File: src/rtl/uart_pkg.sv
// uart_pkg: shared UART receiver/transmitter types, constants and divider derivation
package uart_pkg;
  typedef enum logic [1:0] {IDLE, START, DATA, STOP} state_t;
  localparam int DATA_BITS = 8;
  function automatic int calc_div(input int clk_freq, input int baud, input int os);
    return clk_freq / (baud * os);
  endfunction
endpackage

File: src/rtl/uart_rx_deserializer_if.sv
// uart_rx_deserializer_if: serial line in, received byte and status pulses out
interface uart_rx_deserializer_if;
  logic                           rx;
  logic [uart_pkg::DATA_BITS-1:0] rx_data;
  logic                           rx_valid;
  logic                           rx_ferr;
  logic                           rx_busy;
  modport master (output rx, input rx_data, rx_valid, rx_ferr, rx_busy);
  modport slave (input rx, output rx_data, rx_valid, rx_ferr, rx_busy);
endinterface

File: src/rtl/uart_baud_tick.sv
// uart_baud_tick: free-running divider pulsing tick every DIV clocks, restartable by clr
module uart_baud_tick #(
  parameter int DIV = 1
) (
  input  logic clk,
  input  logic rst_n,
  input  logic clr,
  output logic tick
);
  localparam int W = DIV > 1 ? $clog2(DIV) : 1;
  localparam logic [W-1:0] TOP = W'(DIV - 1);
  logic [W-1:0] cnt_q, cnt_d;
  assign tick  = !clr && cnt_q == TOP;
  assign cnt_d = (clr || tick) ? '0 : cnt_q + 1'b1;
  // divider count, wraps at DIV-1 and restarts on clr
  always_ff @(posedge clk or negedge rst_n)
    if (!rst_n) cnt_q <= '0;
    else cnt_q <= cnt_d;
endmodule

File: src/rtl/uart_rx_deserializer.sv
// uart_rx_deserializer: 8N1 receiver with 16x oversampling, mid-bit sampling and framing check
module uart_rx_deserializer
  import uart_pkg::*;
#(
  parameter int CLK_FREQ   = 50_000_000,
  parameter int BAUD       = 9600,
  parameter int OVERSAMPLE = 16
) (
  input logic                 clk,
  input logic                 rst_n,
  uart_rx_deserializer_if.slave bus
);
  localparam int DIV = calc_div(CLK_FREQ, BAUD, OVERSAMPLE);
  localparam int SW  = $clog2(OVERSAMPLE);
  localparam int BW  = $clog2(DATA_BITS);
  localparam logic [SW-1:0] MID      = SW'(OVERSAMPLE / 2 - 1);
  localparam logic [SW-1:0] LAST     = SW'(OVERSAMPLE - 1);
  localparam logic [BW-1:0] LAST_BIT = BW'(DATA_BITS - 1);
  state_t               state_q, state_d;
  logic                 s1_q, s2_q, prev_q;
  logic [1:0]           live_q;
  logic [SW-1:0]        smp_q, smp_d;
  logic [BW-1:0]        bit_q, bit_d;
  logic [DATA_BITS-1:0] shift_q, shift_d, data_q, data_d;
  logic                 valid_q, valid_d, ferr_q, ferr_d, busy_q;
  logic                 fall, clr, tick;
  // prev_q only reports a high line once the synchronizer holds real samples,
  // so a line already low when reset releases is never mistaken for a start edge
  assign fall = prev_q && !s2_q;
  assign clr  = state_q == IDLE && fall;
  assign bus.rx_data  = data_q;
  assign bus.rx_valid = valid_q;
  assign bus.rx_ferr  = ferr_q;
  assign bus.rx_busy  = busy_q;
  uart_baud_tick #(.DIV(DIV)) u_tick (.clk(clk), .rst_n(rst_n), .clr(clr), .tick(tick));
  // frame FSM: start qualification, mid-bit data sampling, stop check
  always_comb begin
    state_d = state_q;
    smp_d   = smp_q;
    bit_d   = bit_q;
    shift_d = shift_q;
    data_d  = data_q;
    valid_d = 1'b0;
    ferr_d  = 1'b0;
    case (state_q)
      IDLE: if (fall) begin
        state_d = START;
        smp_d   = '0;
      end
      START: if (tick) begin
        smp_d = smp_q == MID ? '0 : smp_q + 1'b1;
        if (smp_q == MID) begin
          state_d = s2_q ? IDLE : DATA;
          bit_d   = '0;
        end
      end
      DATA: if (tick) begin
        smp_d = smp_q == LAST ? '0 : smp_q + 1'b1;
        if (smp_q == LAST) begin
          shift_d = {s2_q, shift_q[DATA_BITS-1:1]};
          bit_d   = bit_q + 1'b1;
          state_d = bit_q == LAST_BIT ? STOP : DATA;
        end
      end
      default: if (tick) begin
        smp_d = smp_q == LAST ? '0 : smp_q + 1'b1;
        if (smp_q == LAST) begin
          state_d = IDLE;
          valid_d = s2_q;
          ferr_d  = !s2_q;
          data_d  = s2_q ? shift_q : data_q;
        end
      end
    endcase
  end
  // synchronizer, edge history, FSM state and registered outputs
  always_ff @(posedge clk or negedge rst_n)
    if (!rst_n) begin
      s1_q    <= 1'b1;
      s2_q    <= 1'b1;
      live_q  <= '0;
      prev_q  <= 1'b0;
      state_q <= IDLE;
      smp_q   <= '0;
      bit_q   <= '0;
      shift_q <= '0;
      data_q  <= '0;
      valid_q <= 1'b0;
      ferr_q  <= 1'b0;
      busy_q  <= 1'b0;
    end else begin
      s1_q    <= bus.rx;
      s2_q    <= s1_q;
      live_q  <= {live_q[0], 1'b1};
      prev_q  <= live_q[1] && s2_q;
      state_q <= state_d;
      smp_q   <= smp_d;
      bit_q   <= bit_d;
      shift_q <= shift_d;
      data_q  <= data_d;
      valid_q <= valid_d;
      ferr_q  <= ferr_d;
      busy_q  <= state_d != IDLE;
    end
endmodule

File: src/flat_wrapper.sv
// flat-port wrapper written by rule: the top's interface ports become plain ports
module uart_rx_deserializer_flat import uart_pkg::*;
#(
  parameter int CLK_FREQ   = 50_000_000,
  parameter int BAUD       = 9600,
  parameter int OVERSAMPLE = 16
)
  (clk, rst_n, bus_rx, bus_rx_data, bus_rx_valid, bus_rx_ferr, bus_rx_busy);
  uart_rx_deserializer_if bus_i ();
  input logic clk;
  input logic rst_n;
  input wire logic [$bits(bus_i.rx)-1:0] bus_rx;
  output wire logic [$bits(bus_i.rx_data)-1:0] bus_rx_data;
  output wire logic [$bits(bus_i.rx_valid)-1:0] bus_rx_valid;
  output wire logic [$bits(bus_i.rx_ferr)-1:0] bus_rx_ferr;
  output wire logic [$bits(bus_i.rx_busy)-1:0] bus_rx_busy;
  assign bus_i.rx = bus_rx;
  assign bus_rx_data = bus_i.rx_data;
  assign bus_rx_valid = bus_i.rx_valid;
  assign bus_rx_ferr = bus_i.rx_ferr;
  assign bus_rx_busy = bus_i.rx_busy;
  uart_rx_deserializer #(.CLK_FREQ(CLK_FREQ), .BAUD(BAUD), .OVERSAMPLE(OVERSAMPLE)) u_core (.clk(clk), .rst_n(rst_n), .bus(bus_i));
endmodule
File: config.mk
export PLATFORM = ihp-sg13g2
export DESIGN_NAME = uart_rx_deserializer_flat
export DESIGN_NICKNAME = d
export VERILOG_FILES = /design/src/rtl/uart_pkg.sv /design/src/rtl/uart_rx_deserializer_if.sv /design/src/rtl/uart_baud_tick.sv /design/src/rtl/uart_rx_deserializer.sv /design/src/flat_wrapper.sv
export SDC_FILE = /design/constraint.sdc
export NUM_CORES = 1
export LEC_CHECK = 0
export ABC_CLOCK_PERIOD_IN_PS = 1800
export BUFFER_PORTS_ARGS = -buffer_cell sg13g2_buf_2
export CAP_MARGIN = 30
export CORE_UTILIZATION = 55
export CTS_CLUSTER_DIAMETER = 120
export DETAILED_ROUTE_END_ITERATION = 8
export PLACE_DENSITY = 0.77
export SYNTH_ARGS = -nofsm -noshare
export SYNTH_HDL_FRONTEND = slang
export SYNTH_SLANG_ARGS = --single-unit
File: constraint.sdc
create_clock -name clk -period 1.8 [get_ports clk]
set_input_delay 0.18 -clock clk [delete_from_list [all_inputs] [get_ports clk]]
set_output_delay 0.18 -clock clk [all_outputs]
set_load 0.05 [all_outputs]
==> results of run 1 <==
worst paths after layout:
path,to,from,slack [ns],cells after the start
setup / recovery,u_core.bus.rx_busy$_DFF_PN0_,u_core.smp_q[0]$_DFFE_PN0P_,0.37,4
hold / removal,u_core.s1_q$_DFF_PN1_,bus_rx,0.06,2
setup reg to reg,u_core.bus.rx_busy$_DFF_PN0_,u_core.smp_q[0]$_DFFE_PN0P_,0.37,4
hold reg to reg,u_core.live_q[1]$_DFF_PN0_,u_core.live_q[0]$_DFF_PN0_,0.20,0
max in group asynchronous,u_core.bit_q[0]$_DFFE_PN0P_,rst_n,1.13,3
min in group asynchronous,u_core.live_q[1]$_DFF_PN0_,rst_n,0.19,1
metrics by stage:
step / utilization (%) / std cells
floorplan: - / 158
global placement: 60.1 / 179
detailed placement: 60.1 / 179
CTS: 62.9 / 194
global route: 62.9 / 194
finish: 62.9 / 194
cell type report:
class | instances | area [µm²] | area share (%)
Multi-Input combinational cell | 107 | 1220 | 33.2
Clock buffer | 9 | 131 | 3.56
Inverter | 5 | 27.2 | 0.741
Clock inverter | 6 | 32.7 | 0.889
Sequential cell | 42 | 2060 | 56.0
Tie cell | 1 | 7.26 | 0.198
Timing Repair Buffer | 24 | 198 | 5.38
cells in the final DEF, fill, tap and decap left out, drive strengths merged:
cell    count
a21oi       7
a221oi      3
and2        6
and3        2
and4        2
buf        33
dfrbpq     42
inv        11
mux2       16
nand2       7
nand2b      4
nand3       8
nand3b      2
nand4       1
nor2       15
nor2b       2
nor3        4
nor4        3
o21ai       9
or2         3
or3         2
or4         2
tiehi       1
xnor2       3
xor2        6
cell usage after synthesis:
cell	number	share of area, %
nand3_1	8	2.2
mux2_1	16	8.7
nor3_1	3	0.81
buf_4	1	0.43
or3_1	1	0.38
and4_2	1	0.49
nand2_1	7	1.5
dfrbpq_1	42	62
and3_1	2	0.76
o21ai_1	9	2.4
tiehi	1	0.22
nor4_1	2	0.65
nand2b_2	1	0.43
and2_1	6	1.6
nor3_2	1	0.49
xnor2_1	3	1.3
buf_1	2	0.43
nand3b_1	2	0.76
xor2_1	6	2.6
nand4_1	1	0.33
nor4_2	1	0.65
or3_2	1	0.43
nor2b_1	2	0.54
a221oi_1	3	1.3
or2_1	3	0.81
and4_1	1	0.43
nor2_1	15	3.3
or4_2	1	0.49
or4_1	1	0.43
inv_1	5	0.81
nand2b_1	3	0.81
a21oi_1	7	1.9
sequential cells by signal, summed over array words and instances, names as in the netlist, 2 cells and up:
name	cells
u_core.live_q	2
u_core.shift_q	8
u_core.bit_q	3
u_core.smp_q	4
u_core.bus.rx_data	8
u_core.u_tick.cnt_q	9
u_core.state_q	2
power by group:
| group | internal [mW] | switching (mW) | total (mW) |
|---|---|---|---|
| clock | 0.194 | 0.212 | 0.406 |
| combinational | 0.0765 | 0.0961 | 0.173 |
| sequential | 1.37 | 0.0533 | 1.42 |
| total | 1.64 | 0.361 | 2.00 |
critical path: cells and delay by family, from the launching register on:
family           cells  cell delay, ns
AND/OR/NAND/NOR      3            0.89
AO/OA/AOI/OAI        1            0.19
flip-flops           1            0.24
per-layer routing:
metal	share of wire, %	vias to the layer above	track usage (%)
Metal5	0.45	-	0
Metal4	3.0	3	0.114
Metal3	43	29	9.06
Metal2	53	577	15.1
Metal1	-	655	-
logic make-up after synthesis:
family                    share of synthesized area (%)
AOI/OAI and AO/OA                                  5.65
xor gates and xnor gates                           3.91
buffers and inverters                              1.68
DFF                                                61.6
muxes                                              8.69
other                                             0.217
and+or+nand+nor                                    18.3
==> summary.txt, run 1 <==
Clocking
  – Clk root buf: buf_4
  – CTS tree: done
  – Post-CTS Setup Inserts: 0
  – H-tree levels: 3
  – CTS clk-pin slew, worst paths: 0.04 ns
  – CTS Hold Bufs: 0
  – Clk Latency, worst-skew pair: 0.23 ns
  – Post-CTS Resized: 0
  – TritonCTS Sinks: 42
  – CTS Buffer Depth: 2
  – CTS buffer count: 9

Floorplan
  – Rows: 20
  – IO Count: 14
  – Tap cells: 0
  – Starting density of the core: 57.2%
  – Die height: 113 µm
  – Core footprint: 5840 µm²
  – Die Footprint: 12800 µm²
  – Die X: 113 µm

Synthesis
  – Mapped Nets: 161
  – Cell area after synthesis: 3340 µm²
  – Seq/Total Area, Yosys: 61.6%
  – Syn Area/Cell: 21.2 µm²
  – Gate Count Post-Synth: 158
  – Unique masters post-synth: 32
  – Synth Warn #: 1
  – FF+latch count, synth: 42

Drt
  – Final ANT Viol Nets: 0
  – Initial drt markers: 119
  – Initial DRT Pass Iterations: 4
  – DR WL Metal4: 140 µm
  – Via count: 1264
  – Post-DR vias/cell: 6.52
  – Metal2 wire length: 2510 µm
  – Final WL: 4700 µm
  – Metal3 routed WL: 2030 µm
  – DRC: 0
  – Routed len/inst: 24.2 µm

Worst setup path
  – Worst path cell trace: nand3_1 -> nor4_1 -> a221oi_1 -> nand2b_1
  – Required time of the worst setup path: 1.91 ns
  – Setup crit end kind: register
  – Setup CP Type: register to register
  – Critical-path top delay cell: nor4_1
  – Delay of the slowest critical-path stage: 0.50 ns
  – Worst Path Max Fanout: 8
  – Crit path arrival time: 1.54 ns
  – CP startpoint kind: register

Timing
  – TNS Setup: 0 ns
  – Post-route setup slack: 0.368 ns
  – Worst-Margin Slew: 0.511 ns
  – RSZ-0062 raised after global routing: no
  – Period Utilization, post-route: 79.6%
  – Final min period: 1.43 ns
  – Post-Route Hold Slack: 0.0598 ns
  – Final setup vio count: 0
  – Hold violation total from the final report: 0
  – FMAX: 698 MHz
  – Pins over their fanout limit: 0
  – Final max-slew violation count: 0
  – Layout Skew: 0.00828 ns
  – Worst slew margin: 79.6%

Placed design
  – Dpl hpwl: 3520 µm
  – Placement Cell Area: 3510 µm²
  – GPL Wtd Cong: 0.453
  – Pre-CTS setup slack: 0.399 ns
  – PortBufs: 13

Final layout
  – Final net count: 193
  – Area delta synth->final: 9.93%
  – Final instance area: 3670 µm²
  – Antenna cells: 0
  – Ratio of cells with drive above 1 in the final layout: 14.4%
  – FILL cells: 296

Power
  – PwrDens: 544 nW/µm²
  – Maximum VDD drop: 3870 µV
  – Leak pwr: 152 nW
  – Total power: 2.00 mW

Run status
  – Status: completed

Global routing
  – GRT overflow: 0
  – Largest net degree at the start of global routing: 9
  – Initial antenna violation count: 0
  – Total track usage: 5.88%
  – First-pass GRT wire length: 8120 µm
  – Vias in the first global route: 1358

Hold path
  – Hold Path Class: input port to register

Flow run
  – Max-cap violations: 0
(Power assumes the default switching activity.)
==> run 2, diff against run 1 <==
--- a/config.mk
+++ b/config.mk
@@ -5,7 +5,7 @@
 export SDC_FILE = /design/constraint.sdc
 export NUM_CORES = 1
 export LEC_CHECK = 0
-export ABC_CLOCK_PERIOD_IN_PS = 1800
+export ABC_CLOCK_PERIOD_IN_PS = 1500
 export BUFFER_PORTS_ARGS = -buffer_cell sg13g2_buf_2
 export CAP_MARGIN = 30
 export CORE_UTILIZATION = 55
==> constraint.sdc (replaced) <==
create_clock -name clk -period 1.5 [get_ports clk]
set_input_delay 0.15 -clock clk [delete_from_list [all_inputs] [get_ports clk]]
set_output_delay 0.15 -clock clk [all_outputs]
set_load 0.05 [all_outputs]
==> summary.txt, run 2 (synthesis gave the netlist of run 1 again) <==
Timing
  – Worst slew margin: 88.3% (+8.7 points)
  – Layout Skew: 0.00674 ns (-0.00154 ns)
  – Final setup vio count: 0 (unchanged)
  – Final min period: 1.36 ns (-0.0676 ns)
  – TNS Setup: 0 ns (unchanged)
  – FMAX: 733 MHz (+5.0%)
  – Post-route setup slack: 0.136 ns (-0.232 ns)
  – Hold violation total from the final report: 0 (unchanged)
  – Worst-Margin Slew: 0.293 ns (-0.218 ns)
  – Pins over their fanout limit: 0 (unchanged)
  – Final max-slew violation count: 0 (unchanged)
  – Period Utilization, post-route: 91.0% (+11 points)
  – RSZ-0062 raised after global routing: no

Floorplan
  – Die height: 113 µm (unchanged)
  – Core footprint: 5840 µm² (unchanged)
  – Die X: 113 µm (unchanged)
  – Die Footprint: 12800 µm² (unchanged)
  – Tap cells: 0 (unchanged)
  – Starting density of the core: 57.2% (unchanged)
  – Rows: 20 (unchanged)
  – IO Count: 14 (unchanged)

Placed design
  – Dpl hpwl: 3560 µm (+1.4%)
  – PortBufs: 13 (unchanged)
  – Pre-CTS setup slack: 0.155 ns (-0.244 ns)
  – GPL Wtd Cong: 0.454 (+0.22%)
  – Placed cells: 180 (+0.56%)

Final layout
  – Most frequent cells in the layout: dfrbpq_1, mux2_1, nor2_1, buf_2, inv_1
  – Fin cells: 195 (+0.52%)
  – Final core occ: 63.1% (+0.19 points)
  – Most flop-heavy register: u_core.u_tick.cnt_q
  – Antenna cells: 0 (unchanged)
  – Ratio of cells with drive above 1 in the final layout: 15.4% (+0.95 points)
  – Final net count: 194 (+0.52%)
  – Area delta synth->final: 10.3%
  – Number of flip-flops in the largest register: 9 (unchanged)
  – Most common cell after layout, fill and taps aside: dfrbpq_1

Drt
  – Initial drt markers: 165 (+39%)
  – Routed len/inst: 24.9 µm (+3.0%)
  – Final ANT Viol Nets: 0 (unchanged)
  – Via count: 1267 (+0.24%)
  – DRC: 0 (unchanged)
  – Initial DRT Pass Iterations: 4 (unchanged)
  – Post-DR vias/cell: 6.50 (-0.28%)
  – Final WL: 4860 µm (+3.6%)

Worst setup path
  – Worst Path Max Fanout: 8 (unchanged)
  – Critical-path top delay cell: or4_2
  – CP startpoint kind: register
  – CP delay by family, top: simple AND/OR/NAND/NOR gates
  – CP bufs+invs: 1 (+1)
  – Crit path arrival time: 1.47 ns (-0.07 ns)
  – Delay of the slowest critical-path stage: 0.28 ns (-0.22 ns)
  – Setup crit end kind: register
  – Required time of the worst setup path: 1.60 ns (-0.31 ns)
  – Setup CP Type: register to register
  – Worst path cell trace: or2_1 -> or4_2 -> nor2_1 -> nand3_1 -> buf_1 -> mux2_1

Clocking
  – Clk Latency, worst-skew pair: 0.22 ns (about the same)
  – Post-CTS Resized: 0 (unchanged)
  – CTS tree: done
  – TritonCTS Sinks: 42 (unchanged)
  – H-tree levels: 3 (unchanged)
  – CTS buffer count: 9 (unchanged)
  – CTS Buffer Depth: 2 (unchanged)
  – Post-CTS Setup Inserts: 0 (unchanged)
  – CTS clk-pin slew, worst paths: 0.05 ns (about the same)
  – Clk root buf: buf_4
  – CTS Hold Bufs: 0 (unchanged)

Global routing
  – First-pass GRT wire length: 8230 µm (+1.3%)
  – GRT overflow: 0 (unchanged)
  – Initial antenna violation count: 0 (unchanged)
  – Vias in the first global route: 1369 (+0.81%)
  – Total track usage: 5.91% (+0.033 points)
  – Largest net degree at the start of global routing: 9 (unchanged)

Power
  – Leak pwr: 151 nW (-0.86%)
  – Maximum VDD drop: 4800 µV (+24%)
  – PwrDens: 649 nW/µm² (+19%)
  – Total power: 2.39 mW (+20%)

Flow run
  – Max-cap violations: 0 (unchanged)

Hold path
  – Hold Path Class: input port to register

Run status
  – Status: completed
[run 2: cell types whose count changed in the layout (fill, tap and decap cells not counted), sizes merged]
cell,change
buf,+1
[run 2: path summary, 6_finish.rpt]
| kind | slack, ns | cells past startpoint | from | endpoint |
|---|---|---|---|---|
| max | 0.14 | 6 | u_core.u_tick.cnt_q[1]$_DFF_PN0_ | u_core.bus.rx_data[0]$_DFFE_PN0P_ |
| min | 0.04 | 2 | bus_rx | u_core.s1_q$_DFF_PN1_ |
| max reg2reg | 0.14 | 6 | u_core.u_tick.cnt_q[1]$_DFF_PN0_ | u_core.bus.rx_data[0]$_DFFE_PN0P_ |
| min reg2reg | 0.20 | 0 | u_core.s1_q$_DFF_PN1_ | u_core.s2_q$_DFF_PN1_ |
| max in group asynchronous | 0.88 | 3 | rst_n | u_core.bus.rx_valid$_DFF_PN0_ |
| min in group asynchronous | 0.15 | 1 | rst_n | u_core.shift_q[5]$_DFFE_PN0P_ |
[run 2: final cells by class]
cell class | instances | area (µm²)
repair buffers | 25 | 209
tie cells | 1 | 7.26
multi-input cells | 107 | 1220
flip-flops and latches | 42 | 2060
clock buffers | 9 | 131
clock inverters | 6 | 32.7
fillers | 297 | 2160
inverters | 5 | 27.2
[run 2: where the power goes]
group | switching, mW | internal [mW]
clock | 0.252 | 0.232
sequential | 0.0647 | 1.64
combinational | 0.111 | 0.0910
[run 2: per-stage QoR]
stage,hold slack [ns],cell area (µm²)
after floorplan,0.184,3340
after global placement,0.186,3520
after detailed placement,0.187,3520
after CTS,0.0250,3690
after global routing,0.00698,3690
final,0.0356,3690
[run 2: routing by layer]
metal	vias to the layer above	track usage (%)	wire, µm
Metal5	-	0	19
Metal1	655	-	-
Metal3	31	8.98	2040
Metal4	5	0	124
Metal2	576	15.5	2680
==> run 3, diff against run 2 <==
--- a/config.mk
+++ b/config.mk
@@ -8,10 +8,13 @@
 export ABC_CLOCK_PERIOD_IN_PS = 1500
 export BUFFER_PORTS_ARGS = -buffer_cell sg13g2_buf_2
 export CAP_MARGIN = 30
+export CORE_ASPECT_RATIO = 0.8
 export CORE_UTILIZATION = 55
+export CTS_BUF_LIST = sg13g2_buf_4 sg13g2_buf_8
 export CTS_CLUSTER_DIAMETER = 120
 export DETAILED_ROUTE_END_ITERATION = 8
 export PLACE_DENSITY = 0.77
+export SLEW_MARGIN = 15
 export SYNTH_ARGS = -nofsm -noshare
 export SYNTH_HDL_FRONTEND = slang
 export SYNTH_SLANG_ARGS = --single-unit
==> summary.txt, run 3 (synthesis gave the netlist of run 1 again) <==
Final layout
  – Most flop-heavy register: u_core.u_tick.cnt_q
  – Area delta synth->final: 10.7%
  – Most common cell after layout, fill and taps aside: dfrbpq_1
  – Final net count: 196 (+1.0%)
  – Ratio of cells with drive above 1 in the final layout: 15.2% (-0.16 points)
  – Most frequent cells in the layout: dfrbpq_1, mux2_1, nor2_1, buf_2, buf_1
  – Register area: 2060 µm² (unchanged)
  – Antenna cells: 0 (unchanged)
  – FILL cells: 280 (-5.7%)
  – Number of flip-flops in the largest register: 9 (unchanged)
  – Fin cells: 197 (+1.0%)
  – Multi-input gate area: 1220 µm² (unchanged)

Timing
  – Final min period: 1.37 ns (+0.00841 ns)
  – Period Utilization, post-route: 91.5% (+0.56 points)
  – Hold violation total from the final report: 0 (unchanged)
  – Post-Route Hold Slack: 0.0411 ns (+0.00551 ns)
  – RSZ-0062 raised after global routing: no
  – Final setup vio count: 0 (unchanged)
  – Final max-slew violation count: 0 (unchanged)
  – Pins over their fanout limit: 0 (unchanged)
  – Layout Skew: 0.00316 ns (-0.00358 ns)
  – FMAX: 728 MHz (-0.61%)
  – Worst-Margin Slew: 0.295 ns (+0.00127 ns)
  – TNS Setup: 0 ns (unchanged)
  – Worst slew margin: 88.2% (about the same)

Flow run
  – Max-cap violations: 0 (unchanged)

Floorplan
  – Die Footprint: 12800 µm² (+0.27%)
  – IO Count: 14 (unchanged)
  – Die X: 122 µm (+8.1%)
  – Die height: 105 µm (-7.3%)
  – Starting density of the core: 56.5% (-0.67 points)
  – Rows: 18 (-10%)
  – Tap cells: 0 (unchanged)
  – Core footprint: 5910 µm² (+1.2%)

Global routing
  – GRT overflow: 0 (unchanged)
  – Total track usage: 5.56% (-0.35 points)
  – Largest net degree at the start of global routing: 9 (unchanged)
  – Vias in the first global route: 1289 (-5.8%)
  – First-pass GRT wire length: 7680 µm (-6.6%)
  – Initial antenna violation count: 0 (unchanged)

Clocking
  – CTS Hold Bufs: 0 (unchanged)
  – CTS buffer count: 9 (unchanged)
  – Clk Latency, worst-skew pair: 0.22 ns (about the same)
  – CTS clk-pin slew, worst paths: 0.04 ns (about the same)
  – CTS tree: done
  – TritonCTS Sinks: 42 (unchanged)
  – CTS Buffer Depth: 2 (unchanged)
  – Clk root buf: buf_4
  – H-tree levels: 3 (unchanged)

Placed design
  – Dpl hpwl: 3510 µm (-1.7%)
  – Placed cells: 180 (unchanged)
  – PortBufs: 13 (unchanged)
  – GPL Wtd Cong: 0.461 (+1.6%)

Drt
  – Initial DRT Pass Iterations: 4 (unchanged)
  – Post-DR vias/cell: 6.26 (-3.6%)
  – DRC: 0 (unchanged)
  – Via count: 1234 (-2.6%)
  – Initial drt markers: 115 (-30%)
  – Final ANT Viol Nets: 0 (unchanged)
  – Routed len/inst: 23.7 µm (-4.8%)
  – Final WL: 4680 µm (-3.8%)

Worst setup path
  – Delay of the slowest critical-path stage: 0.29 ns (about the same)
  – CP startpoint kind: register
  – Setup CP Type: register to register
  – Setup crit end kind: register
  – Worst Path Max Fanout: 8 (unchanged)
  – Worst path cell trace: or2_1 -> or4_2 -> nor2_1 -> nand3_1 -> buf_1 -> mux2_1
  – RR Startpoint: u_core.u_tick.cnt_q[0]$_DFF_PN0_
  – Critical-path top delay cell: or4_2
  – Required time of the worst setup path: 1.60 ns (about the same)
  – CP startpoint: u_core.u_tick.cnt_q[0]$_DFF_PN0_
  – Crit path arrival time: 1.48 ns (about the same)

Run status
  – Status: completed

Power
  – PwrDens: 646 nW/µm² (-0.39%)
  – Total power: 2.39 mW (about the same)
  – Maximum VDD drop: 2910 µV (-39%)
  – Leak pwr: 159 nW (+4.9%)

Hold path
  – Hold Path Class: input port to register
  – Hold path start: bus_rx
## run 3: worst paths after layout
| path | endpoint | slack [ns] | cells past startpoint |
|---|---|---|---|
| min | u_core.s1_q$_DFF_PN1_ | 0.04 | 2 |
| max | u_core.bus.rx_data[4]$_DFFE_PN0P_ | 0.13 | 6 |
| min reg2reg | u_core.live_q[1]$_DFF_PN0_ | 0.20 | 0 |
| min in group asynchronous | u_core.shift_q[1]$_DFFE_PN0P_ | 0.15 | 1 |
| max reg2reg | u_core.bus.rx_data[4]$_DFFE_PN0P_ | 0.13 | 6 |
| max in group asynchronous | u_core.u_tick.cnt_q[1]$_DFF_PN0_ | 0.88 | 3 |
## run 3: critical path, delay by kind of cell, from the launching register on
kind                   cells  cell delay (ns)
and+or+nand+nor            4             0.65
DFF                        1             0.22
buffers and inverters      1             0.20
muxes                      1             0.18
## run 3: through the flow
step / setup slack (ns) / instance area [µm²] / utilization (%)
floorplan: 0.290 / 3340 / -
global placement: 0.183 / 3520 / 59.6
detailed placement: 0.0929 / 3520 / 59.6
CTS: 0.0710 / 3690 / 62.3
global route: 0.0445 / 3700 / 62.6
finish: 0.127 / 3700 / 62.6
## run 3: what timing repair did
item | CTS | global route
endpoints found under the hold margin | 0 | 0
setup buffers | 0 | 2
resized for setup | 0 | 0
endpoints found under the setup margin | 0 | 8
## run 3: power by group
part | switching [mW] | internal (mW)
registers | 0.0621 | 1.64
clock network | 0.246 | 0.232
logic | 0.119 | 0.0919
total | 0.427 | 1.96
## run 3: per-layer routing
layer	routed length [µm]	GRT usage (%)	vias to the layer above
Metal4	197	0	0
Metal2	2380	13.8	549
Metal5	0	0	-
Metal3	2100	8.96	28
Metal1	-	-	657
## run 3: area by class of cell
type	count	area share (%)
tie	1	0.196
clock inverter	6	0.883
sequential	42	55.6
clock buffer	9	3.53
inverter	5	0.736
timing repair buffer	27	6.03
multi-input combinational	107	33.0
